`config.mk`:
```
export PLATFORM = ihp-sg13g2
export DESIGN_NAME = time_set_ctrl
export DESIGN_NICKNAME = d
export VERILOG_FILES = /design/src/rtl/time_ctrl_pkg.sv /design/src/rtl/time_set_ctrl_wrap_counter.sv /design/src/rtl/time_set_ctrl.sv
export SDC_FILE = /design/constraint.sdc
export NUM_CORES = 1
export LEC_CHECK = 0
export BUFFER_PORTS_ARGS = -buffer_cell sg13g2_buf_2
export CORE_MARGIN = 20
export CORE_UTILIZATION = 40
export DETAILED_ROUTE_END_ITERATION = 7
export PLACE_DENSITY = 0.64
export RECOVER_POWER = 100
export SETUP_SLACK_MARGIN = 0.5
export SYNTH_ARGS = -nofsm -noshare
export SYNTH_HDL_FRONTEND = slang
export SYNTH_SLANG_ARGS = --single-unit
```
`constraint.sdc`:
```
create_clock -name clk -period 1.3 [get_ports clk]
set_input_delay 0.065 -clock clk [delete_from_list [all_inputs] [get_ports clk]]
set_output_delay 0.065 -clock clk [all_outputs]
set_load 0.05 [all_outputs]
```
`src/rtl/time_ctrl_pkg.sv`:
```
// Shared types and field moduli for the time_set_ctrl timekeeping slice.
package time_ctrl_pkg;

    typedef enum logic [1:0] {
        RUN     = 2'b00,
        SET_HR  = 2'b01,
        SET_MIN = 2'b10,
        SET_SEC = 2'b11
    } state_t;

    localparam int SEC_MOD = 60;
    localparam int MIN_MOD = 60;

endpackage

```
`src/rtl/time_set_ctrl_wrap_counter.sv`:
```
// Modulo-N up-counter with a carry that flags the wrapping increment.
module wrap_counter #(
    parameter int N = 60,
    parameter int W = 6
) (
    input  logic         clk,
    input  logic         rst,
    input  logic         inc,
    output logic [W-1:0] q,
    output logic         carry
);

    logic at_max;

    assign at_max = (q == W'(N - 1));
    assign carry  = inc & at_max;

    always_ff @(posedge clk or posedge rst) begin
        if (rst)
            q <= '0;
        else if (inc)
            q <= at_max ? '0 : q + W'(1);
    end

endmodule

```
`src/rtl/time_set_ctrl.sv`:
```
// Seconds/minutes/hours controller: 1 Hz prescaler, carry chain and set-mode FSM.
// Define ALARM_EN to add the alarm compare ports and the alarm_hit pulse.
//
// state   | meaning
// RUN     | clock running, prescaler ticks sec, carries ripple to min/hour
// SET_HR  | prescaler held, inc_btn bumps hour only
// SET_MIN | prescaler held, inc_btn bumps min only
// SET_SEC | prescaler held, inc_btn bumps sec only
module time_set_ctrl
    import time_ctrl_pkg::*;
#(
    parameter int TICK_DIV = 50_000_000,
    parameter int HOUR_MOD = 24
) (
    input  logic       clk,
    input  logic       rst,
    input  logic       mode_btn,
    input  logic       inc_btn,
`ifdef ALARM_EN
    input  logic [4:0] alarm_hour,
    input  logic [5:0] alarm_min,
    output logic       alarm_hit,
`endif
    output logic [5:0] sec,
    output logic [5:0] min,
    output logic [4:0] hour,
    output logic       sec_tick,
    output logic [1:0] edit_sel
);

    localparam int PW = $clog2(TICK_DIV);
    localparam logic [PW-1:0] PRE_LAST = PW'(TICK_DIV - 1);
    localparam logic [PW-1:0] PRE_ARM  = PW'(TICK_DIV - 2);

    state_t        state;
    logic [PW-1:0] presc;
    logic          inc_ok;
    logic          sec_inc, min_inc, hour_inc;
    logic          sec_carry, min_carry, day_rollover;

    // mode_btn wins over a simultaneous inc_btn
    assign inc_ok   = inc_btn & ~mode_btn;
    assign edit_sel = state;

    always_ff @(posedge clk or posedge rst) begin
        if (rst) begin
            state    <= RUN;
            presc    <= '0;
            sec_tick <= 1'b0;
        end else begin
            presc    <= '0;
            sec_tick <= 1'b0;
            case (state)
                RUN: begin
                    if (mode_btn) begin
                        state <= SET_HR;
                    end else begin
                        presc    <= (presc == PRE_LAST) ? '0 : presc + PW'(1);
                        // register the tick so it is high while presc sits at its last count
                        sec_tick <= (presc == PRE_ARM);
                    end
                end
                SET_HR:  if (mode_btn) state <= SET_MIN;
                SET_MIN: if (mode_btn) state <= SET_SEC;
                SET_SEC: if (mode_btn) state <= RUN;
                default: state <= RUN;
            endcase
        end
    end

    always_comb begin
        sec_inc  = 1'b0;
        min_inc  = 1'b0;
        hour_inc = 1'b0;
        case (state)
            RUN: begin
                sec_inc  = sec_tick;
                min_inc  = sec_carry;
                hour_inc = min_carry;
            end
            SET_HR:  hour_inc = inc_ok;
            SET_MIN: min_inc  = inc_ok;
            SET_SEC: sec_inc  = inc_ok;
            default: ;
        endcase
    end

    wrap_counter #(.N(SEC_MOD), .W(6)) u_sec (
        .clk(clk), .rst(rst), .inc(sec_inc), .q(sec), .carry(sec_carry)
    );

    wrap_counter #(.N(MIN_MOD), .W(6)) u_min (
        .clk(clk), .rst(rst), .inc(min_inc), .q(min), .carry(min_carry)
    );

    wrap_counter #(.N(HOUR_MOD), .W(5)) u_hour (
        .clk(clk), .rst(rst), .inc(hour_inc), .q(hour), .carry(day_rollover)
    );

`ifdef ALARM_EN
    logic [5:0] min_after;
    logic [4:0] hour_after;

    // predict the post-tick fields so the pulse lines up with the displayed match
    assign min_after  = min_carry ? 6'd0 : min + 6'd1;
    assign hour_after = day_rollover ? 5'd0 : (min_carry ? hour + 5'd1 : hour);

    always_ff @(posedge clk or posedge rst) begin
        if (rst)
            alarm_hit <= 1'b0;
        else
            alarm_hit <= sec_tick & sec_carry &
                         (min_after == alarm_min) & (hour_after == alarm_hour);
    end
`else
    logic unused_day_rollover;
    assign unused_day_rollover = day_rollover;
`endif

endmodule
```
# Word level (Yosys, flattened, before mapping)
# Cells that the tools add are included.
dict set report classes {
  add_sub_neg 4
  mul 0
  div 0
  n_lt_le_gt_ge 0
  n_eq_ne 12
  shifts 0
  mux 16
  bitwise_logic 4
  n_reduce_logical 2
}
# cell n
set ops {}
lappend ops {{2-to-1 mux 26 bit} 3}
lappend ops {{== test 26 bit, second input constant} 2}
lappend ops {{adder 26 x 1 -> 26 bit, second input constant} 1}
lappend ops {{adder 6 x 1 -> 6 bit, second input constant} 2}
lappend ops {{== test 6 bit, second input constant} 2}
lappend ops {{2-to-1 mux 6 bit} 2}
lappend ops {{2-to-1 mux 2 bit} 4}
lappend ops {{!= test 2 bit, second input constant} 4}
lappend ops {{case mux 2 bit (4 select lines)} 1}
lappend ops {{case mux 1 bit (2 select lines)} 3}
lappend ops {{adder 5 x 1 -> 5 bit, second input constant} 1}
lappend ops {{== test 5 bit, second input constant} 1}
lappend ops {{2-to-1 mux 5 bit} 1}
lappend ops {{== test 2 bit, second input constant} 2}
lappend ops {{AND reduction 4 bit} 1}
lappend ops {{bitwise AND 1 bit} 3}
lappend ops {{== test 2 x 1 -> 1 bit, second input constant} 1}
lappend ops {{zero test 2 bit} 1}
lappend ops {{2-to-1 mux 1 bit} 2}
lappend ops {{NOT 1 bit} 1}
dict set report totals {
  regBits 46
  latch_bits 0
  ram_bits 0
  romBits 0
  input_bits 4
  output_inout_bits 20
  wordCells 44
  memories 0
}

# Depth between registers and ports, before layout
# Gate-level depths: netlist of run 1.
dict set report depth {
  word_depth 7
  mapped_depth 7
  depth_no_buf 5
}

# Cells and area by module
# Synthesis of run 1 repeated with hierarchy kept, for this count alone.
dict set report unflattened {
  hier_cells 251
  area_unflattened_um2 4332.8
}
# module instances cells_per_inst area_per_inst_um2 seq_area_each_um2
set modules_own_cells {}
lappend modules_own_cells {time_set_ctrl 1 173 2913.9 1420.7}
lappend modules_own_cells {{wrap_counter (u_min ...)} 2 30 515.3 293.9}
lappend modules_own_cells {{wrap_counter (u_hour)} 1 18 388.3 244.9}

# Least setup slack after synthesis of run 1
# OpenSTA, ideal clock, no wires.
dict set report synth_timing {
  path_kind {reg2reg}
  startpoint {register u_sec.q[4]}
  endpoint {register u_hour.q[4]}
  setup_ps 124
  arrival_ps 1165
  required_ps 1176
  path_slack_ps 11
  stages_incl_launch_ff 6
  n_path_buf 0
  period_less_slack_ps 1289
  cell_sequence {dfrbpq_1 nand4_1 nor4_1 a22oi_1 nor2_1 mux2_1}
}
dict set report synth_via {
  elab_chain_cells 5
}
# element line_no
set synth_rtl {}
lappend synth_rtl {{start, declared} time_set_ctrl_wrap_counter.sv:9} ;# output logic [W-1:0] q,
lappend synth_rtl {{start signal, assigned} time_set_ctrl_wrap_counter.sv:22} ;# q <= at_max ? '0 : q + W'(1);
lappend synth_rtl {{== test 6 bit} time_set_ctrl_wrap_counter.sv:15} ;# assign at_max = (q == W'(N - 1));
lappend synth_rtl {{bitwise AND 1 bit} time_set_ctrl_wrap_counter.sv:16} ;# assign carry = inc & at_max;
lappend synth_rtl {{case mux 1 bit (2 select lines)} time_set_ctrl.sv:75} ;# case (state)
lappend synth_rtl {{bitwise AND 1 bit} time_set_ctrl_wrap_counter.sv:16}
lappend synth_rtl {{case mux 1 bit (2 select lines)} time_set_ctrl.sv:75}
lappend synth_rtl {{end signal, assigned} time_set_ctrl_wrap_counter.sv:22}
lappend synth_rtl {{end, declared} time_set_ctrl_wrap_counter.sv:9}
# No other way between the ends.
# A chain may end at the register's enable or synchronous reset.

# Final worst setup path of run 1
dict set report layout_timing {
  startpoint {register presc[2]}
  endpoint {register presc[10]}
}
dict set report layout_via {
  elab_chain_cells 4
  word_cells_on_any_way 5
  classes_between {add/sub: 1; eq/ne: 1; mux: 3}
}
# element line_no
set layout_rtl {}
lappend layout_rtl {{start, declared} time_set_ctrl.sv:36} ;# logic [PW-1:0] presc;
lappend layout_rtl {{start signal, assigned} time_set_ctrl.sv:58} ;# presc <= (presc == PRE_LAST) ? '0 : presc + PW'(1);
lappend layout_rtl {{adder 26 x 1 -> 26 bit or == test 26 bit (tied branches)} time_set_ctrl.sv:58}
lappend layout_rtl {{2-to-1 mux 26 bit *} time_set_ctrl.sv:58}
lappend layout_rtl {{2-to-1 mux 26 bit *} time_set_ctrl.sv:55} ;# if (mode_btn) begin
lappend layout_rtl {{2-to-1 mux 26 bit *} time_set_ctrl.sv:53} ;# case (state)
# Every way passes the cells marked *; elsewhere a longest branch is shown, timed or not.

==> reports/metrics.yaml, run 1 <==
drc: 0
clk_latency_ns: 0.24
fanout_violations: 0
power_frac_clock_pct: 16.2
wirelength_um: 7780
setup_tns_ns: 0
fillers: 561
crit_path_max_incr_delay_ns: 0.20
critPathMaxFanout: 8
crit_slowest_cell: "dfrbpq_2"
drive_gt1_share_pct: 19.8
die_x_um: 142
nNetsFinal: 333
status: "finished, final reports clean"
synth-compound-area-share_pct: 6.81
yosysMostFrequentCell: "dfrbpq_1"
slew_headroom_pct: 90.0
io_buffers: 23
grt_pass1_wl_um: 11800
gr-total-overflow: 0
switchingPower_w: 0.00113
io-pin-count: 24
cap_violations: 0
vias_per_cell: 6.05
vias: 2022
clock_sinks: 46
initial_core_util_pct: 41.5
ys_ff_latch: 46
finalHoldViolCount: 0
tightest_slew_ns: 0.251
synth_ff_type: "dfrbpq_1"
cts_max_path_buffers: 2
required_ns: 1.42
syn_avg_cell_area_um2: 17.8
path_clk_slew_ns: 0.06
synthTopCellsByArea: "dfrbpq_1 54%, xnor2_1 4.9%, nor2_1 4.4%"
final-max-slew-violation-count: 0
dp_hpwl_um: 4740
syn_inst: 233
first_pass_iters: 4
synth.distinct_cells: 27
netSwitchingFraction_pct: 28.4
fin_crit_sh_pct: 96.1
crit_chain: "and4_1, and4_2, buf_1, buf_8, buf_4, and3_1, xnor2_1, nor2_2"
intPower_w: 0.00286
ir_drop_mv: 9.38
seqPwrFrac_pct: 59.6
p_comb_share_pct: 24.2
wl_per_cell_um: 23.3
synth_mux_area_share_pct: 2.62
antennaDiodeCount: 0
tapCellCount: 0
fmax_mhz: 801
grt_max_degree: 9
ant_nets: 0
yosysTopAreaCellShare_pct: 54.2
cts_buffers: 9
total_leakage_power_nw: 328
clockRootBuffer: "buf_4"
synth_area_mm2: 0.00415
yosysWarnings: 1
synth_comb_area_leader: "simple AND/OR/NAND/NOR gates"
drt_iter0_drc: 187
crit_type: "reg -> reg"
critPathTopFamily: "simple AND/OR/NAND/NOR gates"
areaGrowthSynthToFinish_pct: 24.7
synth_top_area_cell: "dfrbpq_1"
reg2reg_slack_ns: 0.05
grtUsageTotal_pct: 5.24
row_count: 26
skew_ns: 0.0121
core_mm2: 0.0100
ys_seq_area_share_pct: 54.2
start_kind: "flip-flop"
crit_buf_inv: 3
finalSetupViolations: 0
setup_ws_ns: 0.0508
cts_max_level: 3
first_global_vias: 1965
hold_path.class: "in -> reg"
synth-xor-area-share_pct: 8.38
synth-simple-area-share_pct: 25.3
antenna_found_initial: 0
p_per_area_mw_per_mm2: 770
yosys-top-cells-count: "46 x dfrbpq_1, 25 x nor2_1, 14 x nand2_1, 14 x xnor2_1"
cts_tree: "done"
period_needed_ns: 1.25
crit_arrival_ns: 1.37
dieHeight_um: 142
rsz0062_at_grt: "yes"
die_area_mm2: 0.0201
syn_nets: 237
dp_worst_setup_slack_ns: 0.0266
gp_congestion: 0.453
endpoint_kind: "flip-flop"
==> power groups by stage <==
| stage | Combinational [W] | Clock [W] | Sequential (W) |
|---|---|---|---|
| after floorplan | 0.000289 | 0 | 0.00273 |
| after global placement | 0.000837 | 0 | 0.00243 |
| after detailed placement | 0.000845 | 0 | 0.00244 |
| after CTS | 0.000958 | 0.000663 | 0.00239 |
| after global routing | 0.00103 | 0.000712 | 0.00240 |
| final | 0.000965 | 0.000646 | 0.00238 |
==> placed cells by master (no fill, tap or decap) <==
master	instances
or3_1	7
and4_2	1
or4_1	1
nand4_1	8
dfrbpq_1	21
buf_4	10
a21oi_2	3
nor2_1	17
nand2_1	14
a22oi_1	2
nor3_2	3
mux2_1	6
and4_1	7
nor2_2	8
and2_1	9
buf_2	10
inv_1	11
or2_1	2
nand3b_1	3
dfrbpq_2	25
nor4_1	1
nor4_2	1
dlygate4sd3_1	1
nor3_1	3
a21o_1	2
nand3_1	11
nand2b_1	6
buf_1	80
buf_8	5
a21oi_1	10
xnor2_1	14
o21ai_1	13
nor2b_1	6
xor2_1	10
and3_1	3
==> cell families (layout without fill, tap and decap cells) <==
group | Yosys count | in the layout
multiplexers | 6 | 6
AND/OR/NAND/NOR | 111 | 111
AO/OA/AOI/OAI | 30 | 30
XOR/XNOR | 24 | 24
flip-flops | 46 | 46
buffers and inverters | 16 | 117
==> worst min-delay path: stages <==
cell,delay [ns]
buf_2,0.08
nand2_1,0.05
xnor2_1,0.05
==> what timing repair did <==
action | CTS | global route
gates resized for setup | 20 | 46
hold endpoints to repair | 1 | 0
hold buffers | 1 | 0
pin swaps | 24 | 29
setup buffers | 32 | 14
setup endpoints to repair | 42 | 47
==> path summary, 6_finish.rpt <==
path | start | endpoint | cells after the start
min in group asynchronous | rst | u_sec.q[4] | 2
max in group asynchronous | rst | u_hour.q[2] | 4
worst min register to register | u_hour.q[2] | u_hour.q[2] | 1
worst min-delay path | mode_btn | edit_sel[1] | 3
worst max-delay path | presc[2] | presc[10] | 8
worst max register to register | presc[2] | presc[10] | 8
==> sequential cells by signal, indices dropped and copies added, names as in the netlist <==
signal / flops
edit_sel: 2
presc: 26
sec_tick: 1
u_hour.q: 5
u_min.q: 6
u_sec.q: 6
==> stage by stage <==
step / cells / utilization (%) / hold WS, ns / area [µm²] / power [W]
after floorplan: 233 / - / 0.144 / 4240 / 0.00302
after global placement: 271 / 45.3 / 0.246 / 4530 / 0.00327
after detailed placement: 271 / 45.3 / 0.246 / 4530 / 0.00328
after CTS: 320 / 50.3 / 0.0283 / 5030 / 0.00401
after global routing: 334 / 51.8 / 0.0479 / 5180 / 0.00415
final: 334 / 51.8 / 0.0395 / 5180 / 0.00399
==> final cells by class <==
cell class	count	area (µm²)	area share, %
clock buffers	14	167	3.22
multi-input cells	171	1870	36.1
clock inverters	2	10.9	0.210
flip-flops and latches	46	2300	44.4
repair buffers	92	784	15.1
inverters	9	49.0	0.946
==> metal layers <==
metal / wire length, µm / GRT usage (%) / vias to the layer above
Metal5: 10 / 0 / -
Metal4: 374 / 0.282 / 2
Metal3: 3190 / 7.73 / 68
Metal2: 4210 / 13.7 / 915
Metal1: - / - / 1037
Power figures use the tool's default switching activity.
==> run 2: changes to the inputs <==
--- a/config.mk
+++ b/config.mk
@@ -7,9 +7,9 @@
 export LEC_CHECK = 0
 export BUFFER_PORTS_ARGS = -buffer_cell sg13g2_buf_2
 export CORE_MARGIN = 20
-export CORE_UTILIZATION = 40
+export CORE_UTILIZATION = 45
 export DETAILED_ROUTE_END_ITERATION = 7
-export PLACE_DENSITY = 0.64
+export PLACE_DENSITY = 0.71
 export RECOVER_POWER = 100
 export SETUP_SLACK_MARGIN = 0.5
 export SYNTH_ARGS = -nofsm -noshare
==> run 2 against run 1 <==
Sequential share of layout area decreased by 0.72 points. Non-clock buffer count unchanged. Global-route usage increased by 0.25 points. Utilization increased by 9.0 points. Setup slack got worse by 0.00084 ns. Critical path depth increased by 1. Via count decreased by 0.45%. Sequential cell count unchanged. Total power increased by 0.72%. Critical endpoint is now presc[11].
==> reports/metrics.yaml, run 2 (same netlist as run 1, synthesis figures left out) <==
die_x_um: 136  # -4.1%
wl_per_cell_um: 23.3  # -0.11%
crit_arrival_ns: 1.36  # about the same
total_leakage_power_nw: 239  # -27%
final-max-slew-violation-count: 0  # unchanged
die_area_mm2: 0.0185  # -8.0%
skew_ns: 0.00477  # -0.00730 ns
tightest_slew_ns: 0.315  # +0.0640 ns
antenna_found_initial: 0  # unchanged
fanout_violations: 0  # unchanged
clockRootBuffer: "buf_4"
grtUsagemetal3_pct: 7.80  # +0.062 points
grt_max_degree: 9  # unchanged
areaGrowthSynthToFinish_pct: 26.7
cts_hold_buf: 0  # -1
hold_path.class: "in -> reg"
reg2reg_to: "presc[11]"
io_buffers: 23  # unchanged
grtUsagemetal4_pct: 0.103  # -0.18 points
grtUsageTotal_pct: 5.50  # +0.25 points
clock_sinks: 46  # unchanged
first_global_vias: 1861  # -5.3%
finalHoldViolCount: 0  # unchanged
cts_buffers: 9  # unchanged
final_common_cell: "buf_1"
dp_cells: 270  # -0.37%
holdPathEnd: "edit_sel[0]"
min_from: "mode_btn"
clk_latency_ns: 0.23  # about the same
io-pin-count: 24  # unchanged
ir_drop_mv: 3.94  # -58%
busiest_layer: "Metal2"
rr_worst_depth: 9  # +1
first_pass_iters: 4  # unchanged
start_kind: "flip-flop"
multi_input_area_mm2: 0.00188  # +0.29%
cts_max_level: 3  # unchanged
setup_tns_ns: 0  # unchanged
core_mm2: 0.00867  # -13%
p_per_area_mw_per_mm2: 763  # -0.91%
reg2reg_slack_ns: 0.05  # about the same
finalSetupViolations: 0  # unchanged
crit_type: "reg -> reg"
dp_worst_setup_slack_ns: 0.0364  # +0.00986 ns
cts_max_path_buffers: 2  # unchanged
slew_headroom_pct: 87.4  # -2.6 points
gr-total-overflow: 0  # unchanged
most-common-layout-cells: "74 x buf_1, 25 x dfrbpq_2, 21 x dfrbpq_1, 15 x nor2_1, 14 x xnor2_1"
setup_ws_ns: 0.0500  # -0.000838 ns
gp_congestion: 0.453  # unchanged
cts_tree: "done"
layout.cells.non_filler: 333  # -0.30%
grt_util_metal2_pct: 15.0  # +1.2 points
fillers: 463  # -17%
grt_pass1_wl_um: 11300  # -4.3%
rsz0062_at_grt: "yes"
ant_nets: 0  # unchanged
period_needed_ns: 1.25  # +0.000838 ns
dieHeight_um: 136  # -4.1%
endpoint_kind: "flip-flop"
vias: 2013  # -0.45%
vias_per_cell: 6.05  # -0.15%
fmax_mhz: 800  # about the same
status: "finished, final reports clean"
cap_violations: 0  # unchanged
critPathMaxFanout: 5  # -3
drive_gt1_share_pct: 22.8  # +3.1 points
drt_iter0_drc: 138  # -26%
dp_hpwl_um: 4720  # -0.44%
required_ns: 1.41  # about the same
hold_depth: 2  # -1
finalPower_w: 0.00402  # +0.72%
fin_crit_sh_pct: 96.2  # about the same
r2r_start: "presc[2]"
row_count: 24  # -7.7%
reg_top3: "presc: 26 flops, u_min.q: 6 flops, u_sec.q: 6 flops"
final-seq-area_mm2: 0.00230  # unchanged
path_clk_slew_ns: 0.05  # about the same
antennaDiodeCount: 0  # unchanged
wirelength_um: 7750  # -0.41%
tapCellCount: 0  # unchanged
drc: 0  # unchanged
largest_reg_flops: 26  # unchanged
fin_util_pct: 60.8  # +9.0 points
nNetsFinal: 333  # unchanged
initial_core_util_pct: 47.9  # +6.4 points
regMostFlops: "presc"
[run 2: changes by cell type in the layout (fill, tap and decap cells not counted), moves of 2 or more]
cell     delta
buf_1       -6
buf_8       +3
nand2_1     -4
nand2_2     +4
nor2_1      -2
nor2_2      +2
[run 2: power breakdown]
| group | total [W] | switching (W) | internal, W |
|---|---|---|---|
| registers | 0.00237 | 0.000146 | 0.00223 |
| clock network | 0.000605 | 0.000312 | 0.000294 |
| logic | 0.00104 | 0.000648 | 0.000389 |
| total | 0.00402 | 0.00111 | 0.00291 |
[run 2: repair_timing]
item                       in CTS  in global routing
setup buffers                  29                 19
gates resized for setup        30                 41
setup endpoints to repair      42                 50
gates cloned                    0                  0
pin swaps                      23                 26
[run 2: critical path: stages, from the launching register on]
cell and delay, ns:
dfrbpq_2 0.20, and4_1 0.17, and4_2 0.18, buf_2 0.09, buf_8 0.08, buf_2 0.08, buf_8 0.07, and4_1 0.14
xnor2_1 0.10, nor2_1 0.04
[run 2: per-layer routing]
layer	part of all wire, %	wire, µm	up-vias
Metal5	0	0	-
Metal4	6.1	471	0
Metal3	41	3190	76
Metal2	53	4090	901
Metal1	-	-	1036
[run 2: stage by stage]
step / hold slack, ns / instance area [µm²]
4_1_cts: 0.00993 / 5080
3_5_place_dp: 0.250 / 4550
2_1_floorplan: 0.144 / 4240
3_3_place_gp: 0.254 / 4550
5_1_grt: 0.00973 / 5270
6_report: 0.0305 / 5270
[run 2: worst max-delay path by stage]
stage | start | to | depth (start not counted)
after floorplan | presc[2] | presc[23] | 7
after global placement | presc[14] | presc[21] | 6
after detailed placement | presc[7] | presc[21] | 6
after CTS | presc[4] | presc[19] | 7
after global routing | presc[5] | presc[19] | 7
final | presc[2] | presc[11] | 9
[run 2: cell type report]
type                            instances  area share (%)
Clock buffer                           13            3.03
Clock inverter                          2           0.207
Timing Repair Buffer                   92            16.5
Inverter                                9           0.930
Multi-Input combinational cell        171            35.6
Sequential cell                        46            43.7
==> run 3: changes to the inputs <==
--- a/config.mk
+++ b/config.mk
@@ -6,10 +6,12 @@
 export NUM_CORES = 1
 export LEC_CHECK = 0
 export BUFFER_PORTS_ARGS = -buffer_cell sg13g2_buf_2
+export CELL_PAD_IN_SITES_DETAIL_PLACEMENT = 2
+export CELL_PAD_IN_SITES_GLOBAL_PLACEMENT = 2
 export CORE_MARGIN = 20
-export CORE_UTILIZATION = 45
+export CORE_UTILIZATION = 36
 export DETAILED_ROUTE_END_ITERATION = 7
-export PLACE_DENSITY = 0.71
+export PLACE_DENSITY = 0.8
 export RECOVER_POWER = 100
 export SETUP_SLACK_MARGIN = 0.5
 export SYNTH_ARGS = -nofsm -noshare
==> run 3 against run 2 <==
Final cell count is 1.8% higher. Design area grew 1.7%. Die area increased by 17%. Critical path type unchanged. Largest cell class unchanged. Largest power group unchanged.
==> reports/metrics.yaml, run 3 (same netlist as run 1, synthesis figures left out) <==
status: "finished, final reports clean"
wl_metal3_um: 4110  # +29%
reg_top3: "presc: 26 flops, u_min.q: 6 flops, u_sec.q: 6 flops"
min_from: "mode_btn"
tapCellCount: 0  # unchanged
r2r_start: "presc[3]"
layout.cells.non_filler: 339  # +1.8%
final-max-slew-violation-count: 0  # unchanged
final_common_cell: "buf_1"
total_leakage_power_nw: 366  # +53%
path_clk_slew_ns: 0.06  # about the same
cts_buffers: 9  # unchanged
vias_per_cell: 6.32  # +4.6%
whs_ns: 0.0153  # -0.0152 ns
nNetsFinal: 338  # +1.5%
dp_cells: 272  # +0.74%
critPathMaxFanout: 8  # +3
reg2reg_slack_ns: 0.02  # -0.03 ns
fmax_mhz: 779  # -2.6%
cts_tree: "done"
crit_arrival_ns: 1.39  # +0.03 ns
skew_ns: 0.0108  # +0.00605 ns
regMostFlops: "presc"
setup_ws_ns: 0.0164  # -0.0336 ns
cts_hold_buf: 0  # unchanged
rsz0062_at_grt: "yes"
tightest_slew_ns: 0.240  # -0.0755 ns
die_x_um: 147  # +8.3%
io_buffers: 23  # unchanged
dieHeight_um: 147  # +8.3%
initial_core_util_pct: 38.0  # -9.9 points
metal2Wirelength_um: 6220  # +52%
antennaDiodeCount: 0  # unchanged
fin_crit_sh_pct: 98.7  # +2.6 points
first_global_vias: 2103  # +13%
cts_max_path_buffers: 2  # unchanged
endpoint_kind: "flip-flop"
drc: 0  # unchanged
clk_latency_ns: 0.24  # about the same
vias: 2143  # +6.5%
finalSetupViolations: 0  # unchanged
cts_max_level: 3  # unchanged
fin_util_pct: 49.0  # -12 points
dp_hpwl_um: 5640  # +19%
period_needed_ns: 1.28  # +0.0336 ns
gr-total-overflow: 0  # unchanged
grtUsageTotal_pct: 5.72  # +0.22 points
finalHoldViolCount: 0  # unchanged
wl_metal4_um: 265  # -44%
holdPathEnd: "edit_sel[0]"
gp_congestion: 0.472  # +4.1%
ir_drop_mv: 8.07  # +100%
crit_type: "reg -> reg"
dp_worst_setup_slack_ns: 0.0691  # +0.0327 ns
core_mm2: 0.0109  # +26%
first_pass_iters: 4  # unchanged
clockRootBuffer: "buf_4"
ant_nets: 0  # unchanged
wirelength_um: 10600  # +37%
clock_sinks: 46  # unchanged
areaGrowthSynthToFinish_pct: 28.9
most-common-layout-cells: "80 x buf_1, 27 x dfrbpq_2, 19 x nor2_1, 19 x dfrbpq_1, 14 x xnor2_1"
hold_depth: 2  # unchanged
grt_pass1_wl_um: 14000  # +24%
grt_max_degree: 9  # unchanged
antenna_found_initial: 0  # unchanged
required_ns: 1.40  # about the same
drt_iter0_drc: 109  # -21%
cap_violations: 0  # unchanged
finalPower_w: 0.00414  # +3.1%
fanout_violations: 0  # unchanged
rr_worst_depth: 8  # -1
wl_per_cell_um: 31.3  # +34%
row_count: 27  # +13%
drive_gt1_share_pct: 23.0  # +0.19 points
reg2reg_to: "presc[13]"
p_per_area_mw_per_mm2: 774  # +1.4%
hold_path.class: "in -> reg"
largest_reg_flops: 26  # unchanged
start_kind: "flip-flop"
die_area_mm2: 0.0217  # +17%
slew_headroom_pct: 90.4  # +3.0 points
io-pin-count: 24  # unchanged
run 3: cell types whose count changed in the layout (fill, tap and decap cells not counted), sizes merged:
cell / delta
buf: +7
dlygate4sd2: -1
run 3: worst max-delay path by stage:
| stage | start | end | slack, ns | cells past startpoint |
|---|---|---|---|---|
| 2_1_floorplan | presc[2] | presc[23] | 0.13 | 7 |
| 3_3_place_gp | presc[7] | presc[20] | 0.09 | 6 |
| 3_5_place_dp | presc[14] | presc[23] | 0.07 | 7 |
| 4_1_cts | presc[4] | presc[23] | 0.12 | 7 |
| 5_1_grt | presc[14] | presc[19] | -0.03 | 7 |
| 6_report | presc[3] | presc[13] | 0.02 | 8 |
run 3: timing repair:
action | CTS | global route
setup buffers | 33 | 18
pin swaps | 20 | 22
cloned | 0 | 0
gates resized for setup | 33 | 43
setup endpoints to repair | 43 | 49
run 3: cell type report:
| class | instances | area, µm² |
|---|---|---|
| Inverter | 9 | 49.0 |
| Fill cell | 712 | 5570 |
| Multi-Input combinational cell | 171 | 1890 |
| Timing Repair Buffer | 97 | 931 |
| Sequential cell | 46 | 2300 |
| Clock buffer | 14 | 167 |
| Clock inverter | 2 | 10.9 |
run 3: stage by stage:
step	instance area (µm²)	setup TNS [ns]
global placement	4570	0
floorplan	4240	0
detailed placement	4570	0
global route	5350	-0.108
finish	5350	0
CTS	5190	0
run 3: critical path, stage by stage (launching register included):
cell	delay, ns
dfrbpq_2	0.22
and4_1	0.16
and4_1	0.17
buf_2	0.10
buf_8	0.09
buf_8	0.07
nand3_1	0.10
nor2b_1	0.13
nor3_2	0.11
run 3: layer usage:
layer,GRT usage (%),up-vias,part of all wire (%)
Metal3,8.06,38,39
Metal2,15.8,1056,59
Metal5,0,-,0
Metal4,0,0,2.5
Metal1,-,1049,-
run 3: report_power, final:
group / switching (W) / total [W] / internal (W)
registers: 0.000166 / 0.00239 / 0.00222
clock network: 0.000350 / 0.000653 / 0.000303
logic: 0.000691 / 0.00110 / 0.000409
total: 0.00121 / 0.00414 / 0.00293
